$ cat src/rtl/fetch_queue_if.sv
// fetch_queue_if: enqueue/dequeue handshake bundle between instruction fetch and decode.
// Ports (by modport):
//   slave  (the queue)   : in  enq_valid_i, enq_pc_i, enq_instr_i, enq_prdt_taken_i, deq_ready_i
//                          out enq_ready_o, deq_valid_o, deq_pc_o, deq_instr_o, deq_prdt_taken_o
//   master (fetch/decode): the mirror image of slave
interface fetch_queue_if #(
  parameter int unsigned PC_WIDTH    = 32,
  parameter int unsigned INSTR_WIDTH = 32
);
  logic                   enq_valid_i;
  logic                   enq_ready_o;
  logic [PC_WIDTH-1:0]    enq_pc_i;
  logic [INSTR_WIDTH-1:0] enq_instr_i;
  logic                   enq_prdt_taken_i;
  logic                   deq_valid_o;
  logic                   deq_ready_i;
  logic [PC_WIDTH-1:0]    deq_pc_o;
  logic [INSTR_WIDTH-1:0] deq_instr_o;
  logic                   deq_prdt_taken_o;

  modport slave (
    input  enq_valid_i, enq_pc_i, enq_instr_i, enq_prdt_taken_i, deq_ready_i,
    output enq_ready_o, deq_valid_o, deq_pc_o, deq_instr_o, deq_prdt_taken_o
  );

  modport master (
    output enq_valid_i, enq_pc_i, enq_instr_i, enq_prdt_taken_i, deq_ready_i,
    input  enq_ready_o, deq_valid_o, deq_pc_o, deq_instr_o, deq_prdt_taken_o
  );
endinterface

$ cat src/rtl/fetch_queue.sv
// fetch_queue: DEPTH-entry FIFO of {pc, instr, prdt_taken} between fetch and decode.
// Ports:
//   clk, rst      : core clock, asynchronous active-high reset
//   flush_i       : empties the queue at the next edge, overriding enq/deq
//   q (slave)     : enq/deq valid-ready handshakes and entry payload
//   count_o       : number of valid entries, 0..DEPTH
//   almost_full_o : count_o >= DEPTH-1
module fetch_queue #(
  parameter int unsigned DEPTH       = 4,
  parameter int unsigned PC_WIDTH    = 32,
  parameter int unsigned INSTR_WIDTH = 32
) (
  input  logic                   clk,
  input  logic                   rst,
  input  logic                   flush_i,
  fetch_queue_if.slave           q,
  output logic [$clog2(DEPTH):0] count_o,
  output logic                   almost_full_o
);
  localparam int unsigned AW = $clog2(DEPTH);
  localparam int unsigned PW = AW + 1;

  logic [PW-1:0]          wr_ptr_q, wr_ptr_d;
  logic [PW-1:0]          rd_ptr_q, rd_ptr_d;
  logic [PC_WIDTH-1:0]    pc_q    [DEPTH];
  logic [INSTR_WIDTH-1:0] instr_q [DEPTH];
  logic                   taken_q [DEPTH];

  logic full, empty, enq_fire, deq_fire;

  // Wrap bit distinguishes full from empty when the index bits match.
  assign empty = (wr_ptr_q == rd_ptr_q);
  assign full  = (wr_ptr_q[AW-1:0] == rd_ptr_q[AW-1:0]) && (wr_ptr_q[AW] != rd_ptr_q[AW]);

  assign enq_fire = q.enq_valid_i && !full;
  assign deq_fire = q.deq_ready_i && !empty;

  // Status depends only on registered pointers, never on flush_i or deq_ready_i.
  assign q.enq_ready_o  = !full;
  assign q.deq_valid_o  = !empty;
  assign count_o        = wr_ptr_q - rd_ptr_q;
  assign almost_full_o  = (count_o >= PW'(DEPTH - 1));

  // Head is read straight from the array; stale when empty.
  assign q.deq_pc_o         = pc_q[rd_ptr_q[AW-1:0]];
  assign q.deq_instr_o      = instr_q[rd_ptr_q[AW-1:0]];
  assign q.deq_prdt_taken_o = taken_q[rd_ptr_q[AW-1:0]];

  // Pointer next state; flush overrides both handshakes.
  always_comb begin
    wr_ptr_d = wr_ptr_q;
    rd_ptr_d = rd_ptr_q;
    if (flush_i) begin
      wr_ptr_d = '0;
      rd_ptr_d = '0;
    end else begin
      if (enq_fire) wr_ptr_d = wr_ptr_q + PW'(1);
      if (deq_fire) rd_ptr_d = rd_ptr_q + PW'(1);
    end
  end

  always_ff @(posedge clk or posedge rst) begin
    if (rst) begin
      wr_ptr_q <= '0;
      rd_ptr_q <= '0;
    end else begin
      wr_ptr_q <= wr_ptr_d;
      rd_ptr_q <= rd_ptr_d;
    end
  end

  // Entry storage; flush leaves contents in place.
  always_ff @(posedge clk or posedge rst) begin
    if (rst) begin
      for (int i = 0; i < int'(DEPTH); i++) begin
        pc_q[i]    <= '0;
        instr_q[i] <= '0;
        taken_q[i] <= 1'b0;
      end
    end else if (enq_fire && !flush_i) begin
      pc_q[wr_ptr_q[AW-1:0]]    <= q.enq_pc_i;
      instr_q[wr_ptr_q[AW-1:0]] <= q.enq_instr_i;
      taken_q[wr_ptr_q[AW-1:0]] <= q.enq_prdt_taken_i;
    end
  end
endmodule

$ cat src/flat_wrapper.sv
// flat-port wrapper written by rule: the top's interface ports become plain ports
module fetch_queue_flat 
#(
  parameter int unsigned DEPTH       = 4,
  parameter int unsigned PC_WIDTH    = 32,
  parameter int unsigned INSTR_WIDTH = 32
)
  (clk, rst, flush_i, count_o, almost_full_o, q_enq_valid_i, q_enq_pc_i, q_enq_instr_i, q_enq_prdt_taken_i, q_deq_ready_i, q_enq_ready_o, q_deq_valid_o, q_deq_pc_o, q_deq_instr_o, q_deq_prdt_taken_o);
  fetch_queue_if #(.PC_WIDTH(PC_WIDTH), .INSTR_WIDTH(INSTR_WIDTH)) q_i ();
  input  logic clk;
  input  logic rst;
  input  logic flush_i;
  output logic [$clog2(DEPTH):0] count_o;
  output logic almost_full_o;
  input wire logic [$bits(q_i.enq_valid_i)-1:0] q_enq_valid_i;
  input wire logic [$bits(q_i.enq_pc_i)-1:0] q_enq_pc_i;
  input wire logic [$bits(q_i.enq_instr_i)-1:0] q_enq_instr_i;
  input wire logic [$bits(q_i.enq_prdt_taken_i)-1:0] q_enq_prdt_taken_i;
  input wire logic [$bits(q_i.deq_ready_i)-1:0] q_deq_ready_i;
  output wire logic [$bits(q_i.enq_ready_o)-1:0] q_enq_ready_o;
  output wire logic [$bits(q_i.deq_valid_o)-1:0] q_deq_valid_o;
  output wire logic [$bits(q_i.deq_pc_o)-1:0] q_deq_pc_o;
  output wire logic [$bits(q_i.deq_instr_o)-1:0] q_deq_instr_o;
  output wire logic [$bits(q_i.deq_prdt_taken_o)-1:0] q_deq_prdt_taken_o;
  assign q_i.enq_valid_i = q_enq_valid_i;
  assign q_i.enq_pc_i = q_enq_pc_i;
  assign q_i.enq_instr_i = q_enq_instr_i;
  assign q_i.enq_prdt_taken_i = q_enq_prdt_taken_i;
  assign q_i.deq_ready_i = q_deq_ready_i;
  assign q_enq_ready_o = q_i.enq_ready_o;
  assign q_deq_valid_o = q_i.deq_valid_o;
  assign q_deq_pc_o = q_i.deq_pc_o;
  assign q_deq_instr_o = q_i.deq_instr_o;
  assign q_deq_prdt_taken_o = q_i.deq_prdt_taken_o;
  fetch_queue #(.DEPTH(DEPTH), .PC_WIDTH(PC_WIDTH), .INSTR_WIDTH(INSTR_WIDTH)) u_core (.clk(clk), .rst(rst), .flush_i(flush_i), .q(q_i), .count_o(count_o), .almost_full_o(almost_full_o));
endmodule
$ cat config.mk
export PLATFORM = ihp-sg13g2
export DESIGN_NAME = fetch_queue_flat
export DESIGN_NICKNAME = d
export VERILOG_FILES = /design/src/rtl/fetch_queue_if.sv /design/src/rtl/fetch_queue.sv /design/src/flat_wrapper.sv
export SDC_FILE = /design/constraint.sdc
export NUM_CORES = 1
export LEC_CHECK = 0
export BUFFER_PORTS_ARGS = -buffer_cell sg13g2_buf_2
export CAP_MARGIN = 20
export CORE_MARGIN = 18
export CORE_UTILIZATION = 30
export DETAILED_ROUTE_END_ITERATION = 16
export GPL_TIMING_DRIVEN = 0
export SKIP_CTS_REPAIR_TIMING = 1
export SLEW_MARGIN = 25
export SYNTH_ARGS = -nofsm -noshare
export SYNTH_HDL_FRONTEND = slang
export SYNTH_SLANG_ARGS = --single-unit
$ cat constraint.sdc
create_clock -name clk -period 5.5 [get_ports clk]
set_clock_uncertainty 0.15 [all_clocks]
set_input_delay 1.1 -clock clk [delete_from_list [all_inputs] [get_ports clk]]
set_output_delay 1.1 -clock clk [all_outputs]
set_load 0.05 [all_outputs]
==> results.py, run 1 <==
metrics = {
    "status": {
        "status": "completed",
    },
    "yosys": {
        "syn_area_sq_um": 22120,
        "ys_seq_elements": 266,
        "syn_avg_cell_area_sq_um": 30.98,
        "syn_nets": 784,
        "synthFlopType": "dfrbpq_1",
        "ys_types": 28,
        "yosysSeqAreaShare_pct": 58.90,
        "syn_inst": 714,
        "yosys_warnings": 1,
    },
    "route": {
        "first_iter_violations": 200,
        "drc": 0,
        "vias_per_cell": 6.843,
        "wl_per_cell_um": 45.02,
        "ant_nets": 0,
        "drt-pass1-iter-count": 5,
        "finalWirelength_um": 44840,
        "vias": 6816,
    },
    "floorplanning": {
        "die_height_um": 307.6,
        "initial_core_util_pct": 30.40,
        "dieArea_sq_um": 94590,
        "die_x_um": 307.6,
        "rows": 71,
        "coreArea_sq_um": 72780,
        "taps": 0,
        "io_pins": 141,
    },
    "place": {
        "gp_congestion": 0.5008,
        "place_area_sq_um": 24060,
        "hpwl_um": 33670,
        "portBuffers": 139,
    },
    "power": {
        "p_leak_nw": 3141,
        "powerDensity_nw_per_um2": 266.5,
        "ir_drop_uv": 5228,
    },
    "layout": {
        "multi_input_area_sq_um": 7851,
        "diodes": 0,
        "fill_cells": 4326,
        "seq_area_sq_um": 13030,
        "final_area_sq_um": 26130,
        "final_nets": 1061,
        "drive_gt1_share_pct": 23.69,
        "final_common_cell": "dfrbpq_1",
        "layout_common_cells": "dfrbpq_1 (266), mux2_1 (256), buf_2 (143)",
        "syn_to_final_growth_pct": 18.13,
    },
    "sta": {
        "final_max_slew_viol_count": 0,
        "period_minus_slack_ps": 3672,
        "tns_ps": 0,
        "period_share_pct": 66.77,
        "hold_viol": 0,
        "worst_pin_slew_ps": 644.4,
        "drv_fanout": 0,
        "rsz0062_at_grt": "no",
        "fmax_mhz": 272.3,
        "max_slew_margin_pct": 74.30,
        "setup_viol": 0,
    },
    "clock_tree": {
        "cts_buffers": 43,
        "cts-root-buf": "buf_8",
        "clock_path_buffers": 3,
        "clkSinkCount": 266,
        "tritoncts": "built",
        "clk_latency_ps": 320,
        "htree_levels": 3,
        "path_clk_slew_ps": 30,
    },
    "setup_path": {
        "path_cells": "buf_16 -> buf_1 -> buf_1 -> buf_1 -> buf_2 -> buf_1 -> mux4_1 -> buf_2",
        "path_buf_inv": 7,
        "worstPathRequired_ps": 4250,
        "worstSetupStartpointType": "flip-flop",
        "slowest_delay_ps": 360,
        "cp_slowest_cell": "buf_1",
        "crit_top_cell": "buf_1",
        "crit_family": "buffers and inverters",
        "path_max_fanout": 8,
        "path_class": "reg2out",
        "arrival_ps": 2420,
        "end_kind": "primary output",
    },
    "grt": {
        "grt_pass1_wl_um": 65440,
        "grt_pass1_vias": 7911,
        "antenna_found_initial": 0,
        "grt_max_degree": 9,
        "track_usage_pct": 6.202,
        "grt_overflow": 0,
    },
    "job": {
        "drv_cap": 0,
    },
    "worst_hold_path": {
        "hold_path_class": "reg2reg",
    },
}
-- routing by layer --
| layer | track usage, % | up-vias | wire (um) |
|---|---|---|---|
| Metal4 | 0 | 0 | 244 |
| Metal3 | 10.74 | 31 | 21350 |
| Metal5 | 0 | - | 0 |
| Metal1 | - | 3519 | - |
| Metal2 | 14.39 | 3266 | 23240 |
-- power breakdown --
group          switching, mW  internal (mW)
clock                  0.600           1.20
combinational          0.955          0.799
sequential             0.156           3.25
-- through the flow --
| stage | instances | setup slack (ps) | power [mW] | hold slack, ps | utilization (%) |
|---|---|---|---|---|---|
| finish | 996 | 1828 | 6.965 | 163.0 | 35.90 |
| CTS | 996 | 1708 | 7.028 | 166.7 | 35.90 |
| global route | 996 | 1586 | 7.213 | 173.1 | 35.90 |
| floorplan | 714 | 1770 | 4.690 | 148.5 | - |
| global placement | 853 | 706.2 | 5.189 | 157.7 | 32.13 |
| detailed placement | 946 | 2080 | 5.213 | 159.5 | 33.06 |
-- area by class of cell --
| class | instances | area share, % |
|---|---|---|
| timing repair buffer | 232 | 7.408 |
| clock buffer | 50 | 7.929 |
| multi-input combinational | 387 | 30.04 |
| buffer | 52 | 4.562 |
| inverter | 9 | 0.1944 |
| sequential | 266 | 49.86 |
-- worst paths after layout --
kind / startpoint / endpoint / slack [ps] / cells past startpoint
min in group asynchronous: rst / u_core.taken_q[3] / 1110 / 3
worst min-delay path: u_core.pc_q[37] / u_core.pc_q[37] / 160 / 1
max in group asynchronous: rst / u_core.pc_q[79] / 3360 / 6
worst max register to register: u_core.rd_ptr_q[0] / u_core.instr_q[0] / 2800 / 11
worst min register to register: u_core.pc_q[37] / u_core.pc_q[37] / 160 / 1
worst max-delay path: u_core.rd_ptr_q[0] / q_deq_instr_o[29] / 1830 / 8
-- kinds of logic after synthesis --
family / count (synthesis) / synth area share (%)
AO/OA/AOI/OAI: 18 / 0.8364
multiplexers: 327 / 32.73
XOR/XNOR: 7 / 0.4593
AND/OR/NAND/NOR: 35 / 1.460
flip-flops: 266 / 58.90
buffers and inverters: 61 / 5.610
-- synthesized netlist by cell type (all sizes together) (3+ instances only) --
master,number,share of area [%]
dfrbpq,266,59
nand2b,3,0.12
nor2,6,0.21
nand3,10,0.41
inv,9,0.22
mux4,65,11
o21ai,5,0.21
mux2,262,22
nand3b,3,0.17
buf,52,5.4
a21oi,10,0.46
nand2,5,0.16
nor3,3,0.12
xnor2,5,0.33
-- registers in the layout (all words and copies together), names as in the netlist --
| register | flops |
|---|---|
| u_core.pc_q | 128 |
| u_core.instr_q | 128 |
| u_core.rd_ptr_q | 3 |
| u_core.wr_ptr_q | 3 |
| u_core.taken_q | 4 |
Power figures use the tool's default switching activity.
==> inputs of run 2 (changes only) <==
ABC_AREA = 1   (was unset)
clock period = 3.8 ns   (was 5.5 ns; I/O delays follow)
==> run 2 against run 1 <==
Net effect:
- non-clock buffer count grew 138
- die area grew 11%
- sequential share of layout area shrank 5.9 points
- cell count grew 85%
- highest routed layer is now Metal5
- combinational power grew 13%
- critical endpoint is now q_deq_instr_o[2]
- register-to-register slack lost 1400 ps
- count of clock-buffer cells in the layout is the same
- first-iteration DRC count grew to 3.3 times the previous value
- power grew 42%
- synthesized area grew 13%
==> results.py, run 2 <==
metrics = {
    "status": {
        "status": "completed",
    },
    "setup_path": {
        "path_class": "reg2out",
        "arrival_ps": 2100,
        "path_max_fanout": 8,
        "worstPathRequired_ps": 2890,
        "worstSetupStartpointType": "flip-flop",
        "end_kind": "primary output",
    },
    "job": {
        "drv_cap": 0,
    },
    "clock_tree": {
        "htree_levels": 3,
        "cts_buffers": 43,
        "clock_path_buffers": 3,
        "path_clk_slew_ps": 20,
        "cts-root-buf": "buf_16",
        "clkSinkCount": 266,
        "tritoncts": "built",
        "clk_latency_ps": 270,
    },
    "sta": {
        "worst_pin_slew_ps": 630.3,
        "setup_viol": 0,
        "fmax_mhz": 332.3,
        "tns_ps": 0,
        "hold_viol": 0,
        "rsz0062_at_grt": "no",
        "fin_ws_ps": 790.9,
        "drv_fanout": 0,
        "period_minus_slack_ps": 3009,
        "period_share_pct": 79.19,
        "max_slew_margin_pct": 74.86,
        "final_max_slew_viol_count": 0,
    },
    "layout": {
        "layoutNonFillerInstCount": 1840,
        "diodes": 0,
        "largestRegisters": "u_core.instr_q x128, u_core.pc_q x128, u_core.taken_q x4",
        "final_nets": 1905,
        "final_common_cell": "dfrbpq_1",
        "drive_gt1_share_pct": 27.83,
        "fill_cells": 5192,
        "layout_common_cells": "dfrbpq_1 (266), nand2_2 (252), buf_1 (216)",
        "final_area_sq_um": 29610,
        "syn_to_final_growth_pct": 18.87,
    },
    "floorplanning": {
        "io_pins": 141,
        "rows": 75,
        "dieArea_sq_um": 105100,
        "die_height_um": 324.1,
        "taps": 0,
        "initial_core_util_pct": 30.56,
        "die_x_um": 324.1,
        "coreArea_sq_um": 81510,
    },
    "route": {
        "first_iter_violations": 652,
        "vias_per_cell": 6.442,
        "finalWirelength_um": 68480,
        "wl_per_cell_um": 37.22,
        "drc": 0,
        "ant_nets": 0,
        "drt-pass1-iter-count": 5,
        "vias": 11850,
    },
    "power": {
        "power_switching_mw": 2.496,
        "p_leak_nw": 3443,
        "powerDensity_nw_per_um2": 333.6,
        "internal-power_mw": 7.378,
        "p_sw_share_pct": 25.27,
        "power_mw": 9.878,
        "power_frac_seq_pct": 51.4,
        "p_clk_share_pct": 28.6,
        "ir_drop_uv": 8545,
        "p_comb_share_pct": 20.0,
    },
    "yosys": {
        "syn_area_sq_um": 24910,
        "yosys_warnings": 1,
        "synthTopCellsByArea": "dfrbpq_1 (52%), nand2_2 (11%), o21ai_1 (7.4%)",
        "synth_top_area_cell": "dfrbpq_1",
        "synth_commonest_cells": "dfrbpq_1 (266), nand2_2 (252), nand2_1 (214), o21ai_1 (202), nand3_1 (199)",
        "yosysMostFrequentCell": "dfrbpq_1",
        "synthFlopType": "dfrbpq_1",
        "syn_avg_cell_area_sq_um": 16.72,
        "yosysSeqAreaShare_pct": 52.32,
        "synth_top_area_share_pct": 52.32,
        "syn_inst": 1490,
        "ys_seq_elements": 266,
        "syn_nets": 1560,
        "ys_types": 21,
    },
    "place": {
        "hpwl_um": 53070,
        "portBuffers": 140,
        "pre_cts_ws_ps": 1050,
        "place_area_sq_um": 27340,
        "gp_congestion": 0.5077,
        "dp.cells": 1790,
    },
    "worst_hold_path": {
        "hold_path_class": "reg2reg",
    },
    "grt": {
        "grt_pass1_wl_um": 99400,
        "antenna_found_initial": 0,
        "grt_max_degree": 9,
        "track_usage_pct": 8.340,
        "grt_pass1_vias": 12450,
        "grt_overflow": 0,
    },
}
## run 2: changes by cell type after synthesis, sizes merged, moves of 64 or more
cell	change
inv	+71
mux4	-65
nor2	+68
buf	+70
mux2	-262
o21ai	+197
nand2	+461
nand3	+189
a22oi	+64
## run 2: layout make-up
class                      count  area [sq um]  area share [%]
sequential                   266         13030           44.01
multi-input combinational   1022          9379           31.67
timing repair buffer         300          2431           8.211
clock buffer                  50          2268           7.660
buffer                       122          2061           6.961
inverter                      80         439.1           1.483
## run 2: worst paths after layout
check	startpoint	end	slack (ps)	depth (start not counted)
min reg2reg	u_core.pc_q[87]	u_core.pc_q[87]	140	2
max reg2reg	u_core.wr_ptr_q[0]	u_core.instr_q[7]	1390	12
min in group asynchronous	rst	u_core.instr_q[85]	990	4
max	u_core.rd_ptr_q[0]	q_deq_instr_o[2]	790	9
min	u_core.pc_q[87]	u_core.pc_q[87]	140	2
max in group asynchronous	rst	u_core.pc_q[15]	1690	7
## run 2: per-layer routing
metal   vias up  wire length [um]  GRT usage (%)
Metal5        -                41              0
Metal4        4              2218         0.1686
Metal3      323             31750          13.95
Metal2     5689             34470          19.83
Metal1     5838                 -              -
## run 2: cells by family after synthesis
group           count (synthesis)  share of synthesized area [%]
compound gates                270                          10.30
flops                         266                          52.32
simple gates                  745                          26.94
xor+xnor                        7                         0.4080
buf+inv                       202                          10.03
## run 2: worst max-delay path, cell delays in order, from the launching register on
cell and delay (ps):
dfrbpq_1 180, buf_8 80, inv_1 130, buf_1 160, buf_1 260, buf_1 200, buf_1 280, nor2_1 90
o21ai_1 230, buf_2 220
## run 2: through the flow
step / hold WS [ps] / util (%)
floorplan: 117.4 / -
global placement: 127.9 / 32.12
detailed placement: 132.4 / 33.54
CTS: 140.6 / 36.33
global route: 150.6 / 36.33
finish: 139.8 / 36.33
## run 2: power groups by stage
stage	clock, mW	combinational (mW)	sequential [mW]
6_report	2.83	1.97	5.08
5_1_grt	2.93	2.14	5.12
4_1_cts	2.82	1.99	5.07
3_5_place_dp	0	1.98	5.09
3_3_place_gp	0	1.88	5.12
2_1_floorplan	0	1.34	5.05
==> inputs of run 3 (changes only) <==
clock period = 3 ns   (was 3.8 ns; I/O delays follow)
==> run 3 against run 2 <==
Net effect:
- critical path depth is 1 higher
- final area about the same
- largest cell class unchanged
- routed wire length shrank 0.86%
- utilization barely moved
- first-iteration DRC count up 7.5%
- die area is the same
- global-route usage decreased by 0.061 points
- register-to-register slack got worse by 820 ps
- sequential share of layout area about the same
- count of clock-buffer cells in the layout is the same
- setup slack lost 580 ps
- highest routed layer unchanged
==> results.py, run 3 (synthesis gave the netlist of run 2 again) <==
metrics = {
    "status": {
        "status": "completed",
    },
    "clock_tree": {
        "cts_buffers": 43,
        "cts-root-buf": "buf_16",
        "htree_levels": 3,
        "clk_latency_ps": 270,
        "clock_path_buffers": 3,
        "tritoncts": "built",
        "clkSinkCount": 266,
        "path_clk_slew_ps": 30,
    },
    "route": {
        "ant_nets": 0,
        "drt-pass1-iter-count": 5,
        "first_iter_violations": 701,
        "finalWirelength_um": 67890,
        "top_layer_used": "Metal5",
        "wl_per_cell_um": 36.85,
        "vias": 11970,
        "wl_metal4_um": 2345,
        "vias_per_cell": 6.498,
        "drt-metal2-wl_um": 33950,
        "wl_metal3_um": 31550,
        "drc": 0,
    },
    "floorplanning": {
        "taps": 0,
        "rows": 75,
        "die_height_um": 324.1,
        "initial_core_util_pct": 30.56,
        "die_x_um": 324.1,
        "io_pins": 141,
        "coreArea_sq_um": 81510,
        "dieArea_sq_um": 105100,
    },
    "layout": {
        "fill_cells": 5135,
        "diodes": 0,
        "largestRegisters": "u_core.instr_q x128, u_core.pc_q x128, u_core.taken_q x4",
        "syn_to_final_growth_pct": 18.95,
        "final_nets": 1907,
        "seq_area_sq_um": 13030,
        "final_common_cell": "dfrbpq_1",
        "multi_input_area_sq_um": 9379,
        "drive_gt1_share_pct": 27.85,
        "postLayoutCoreUtil_pct": 36.35,
        "layout_common_cells": "dfrbpq_1 (266), nand2_2 (252), buf_1 (217)",
    },
    "setup_path": {
        "crit_top_cell": "buf_1",
        "cp_slowest_cell": "buf_1",
        "path_class": "reg2out",
        "slowest_delay_ps": 280,
        "rr_worst_depth": 12,
        "r2r_slack_ps": 570,
        "end_kind": "primary output",
        "reg2reg_from": "u_core.wr_ptr_q[0]",
        "path_cells": "buf_8 -> inv_1 -> nor2_1 -> buf_1 -> buf_1 -> buf_1 -> buf_1 -> a22oi_1 -> o21ai_1 -> buf_2",
        "worstPathRequired_ps": 2250,
        "arrival_ps": 2040,
        "r2r-end": "u_core.pc_q[7]",
        "worstSetupStartpointType": "flip-flop",
        "path_max_fanout": 8,
    },
    "worst_hold_path": {
        "hold_path_class": "reg2reg",
        "min_path_cells": 2,
        "whs_endpoint": "u_core.instr_q[58]",
        "min_from": "u_core.instr_q[58]",
    },
    "sta": {
        "rsz0062_at_grt": "no",
        "period_share_pct": 93.12,
        "setup_viol": 0,
        "hold_viol": 0,
        "period_minus_slack_ps": 2794,
        "worst_pin_slew_ps": 633.8,
        "fmax_mhz": 358.0,
        "final_max_slew_viol_count": 0,
        "tns_ps": 0,
        "max_slew_margin_pct": 74.72,
        "hold_slack_ps": 138.2,
        "drv_fanout": 0,
    },
    "power": {
        "ir_drop_uv": 9963,
        "p_leak_nw": 3455,
        "powerDensity_nw_per_um2": 422.7,
    },
    "grt": {
        "grt_max_degree": 9,
        "track_usage_pct": 8.278,
        "antenna_found_initial": 0,
        "grt_pass1_vias": 12440,
        "grt_overflow": 0,
        "grt_pass1_wl_um": 99230,
    },
    "place": {
        "gp_congestion": 0.5148,
        "hpwl_um": 52330,
        "portBuffers": 140,
    },
    "job": {
        "drv_cap": 0,
    },
}
==> run 3: changes by cell type in the layout (fill, tap and decap cells not counted) <==
cell	delta
buf_1	+1
buf_2	+1
inv_2	-1
inv_4	+1
==> run 3: worst max path at each step <==
| stage | slack, ps | cells after the start | endpoint | startpoint |
|---|---|---|---|---|
| finish | 210 | 10 | q_deq_pc_o[29] | u_core.rd_ptr_q[1] |
| global route | 20 | 10 | q_deq_instr_o[28] | u_core.rd_ptr_q[0] |
| CTS | 100 | 9 | q_deq_pc_o[16] | u_core.rd_ptr_q[0] |
| floorplan | 880 | 1 | u_core.instr_q[0] | rst |
| global placement | 180 | 2 | u_core.instr_q[51] | rst |
| detailed placement | 420 | 9 | q_deq_pc_o[16] | u_core.rd_ptr_q[0] |
==> run 3: layout make-up <==
type	instances	area share, %
Clock buffer	50	7.655
Buffer	122	6.957
Inverter	80	1.494
Sequential cell	266	43.98
Multi-Input combinational cell	1022	31.65
Timing Repair Buffer	302	8.261
==> run 3: critical path: cells and delay by family, from the launching register on <==
kind                   cells  cell delay (ps)
AOI/OAI and AO/OA          2              240
buffers and inverters      7             1260
DFF                        1              190
and+or+nand+nor            1               80
==> run 3: report_power, final <==
group	internal (mW)	total (mW)	switching, mW
Sequential	6.07	6.43	0.364
Clock	2.42	3.59	1.17
Combinational	0.856	2.50	1.65
==> run 3: metal layers <==
metal   vias up  GRT usage [%]
Metal3      367          13.90
Metal2     5754          19.71
Metal1     5839              -
Metal4        9        0.06424
Metal5        -              0
==> run 3: stage by stage <==
step	total power, mW	setup WS [ps]	cell area (sq um)	instances
finish	12.53	206.4	29630	1842
global route	12.92	24.94	29630	1842
CTS	12.53	96.88	29630	1842
detailed placement	8.965	422.3	27360	1792
global placement	8.828	182.9	26180	1630
floorplan	8.073	875.8	24910	1490
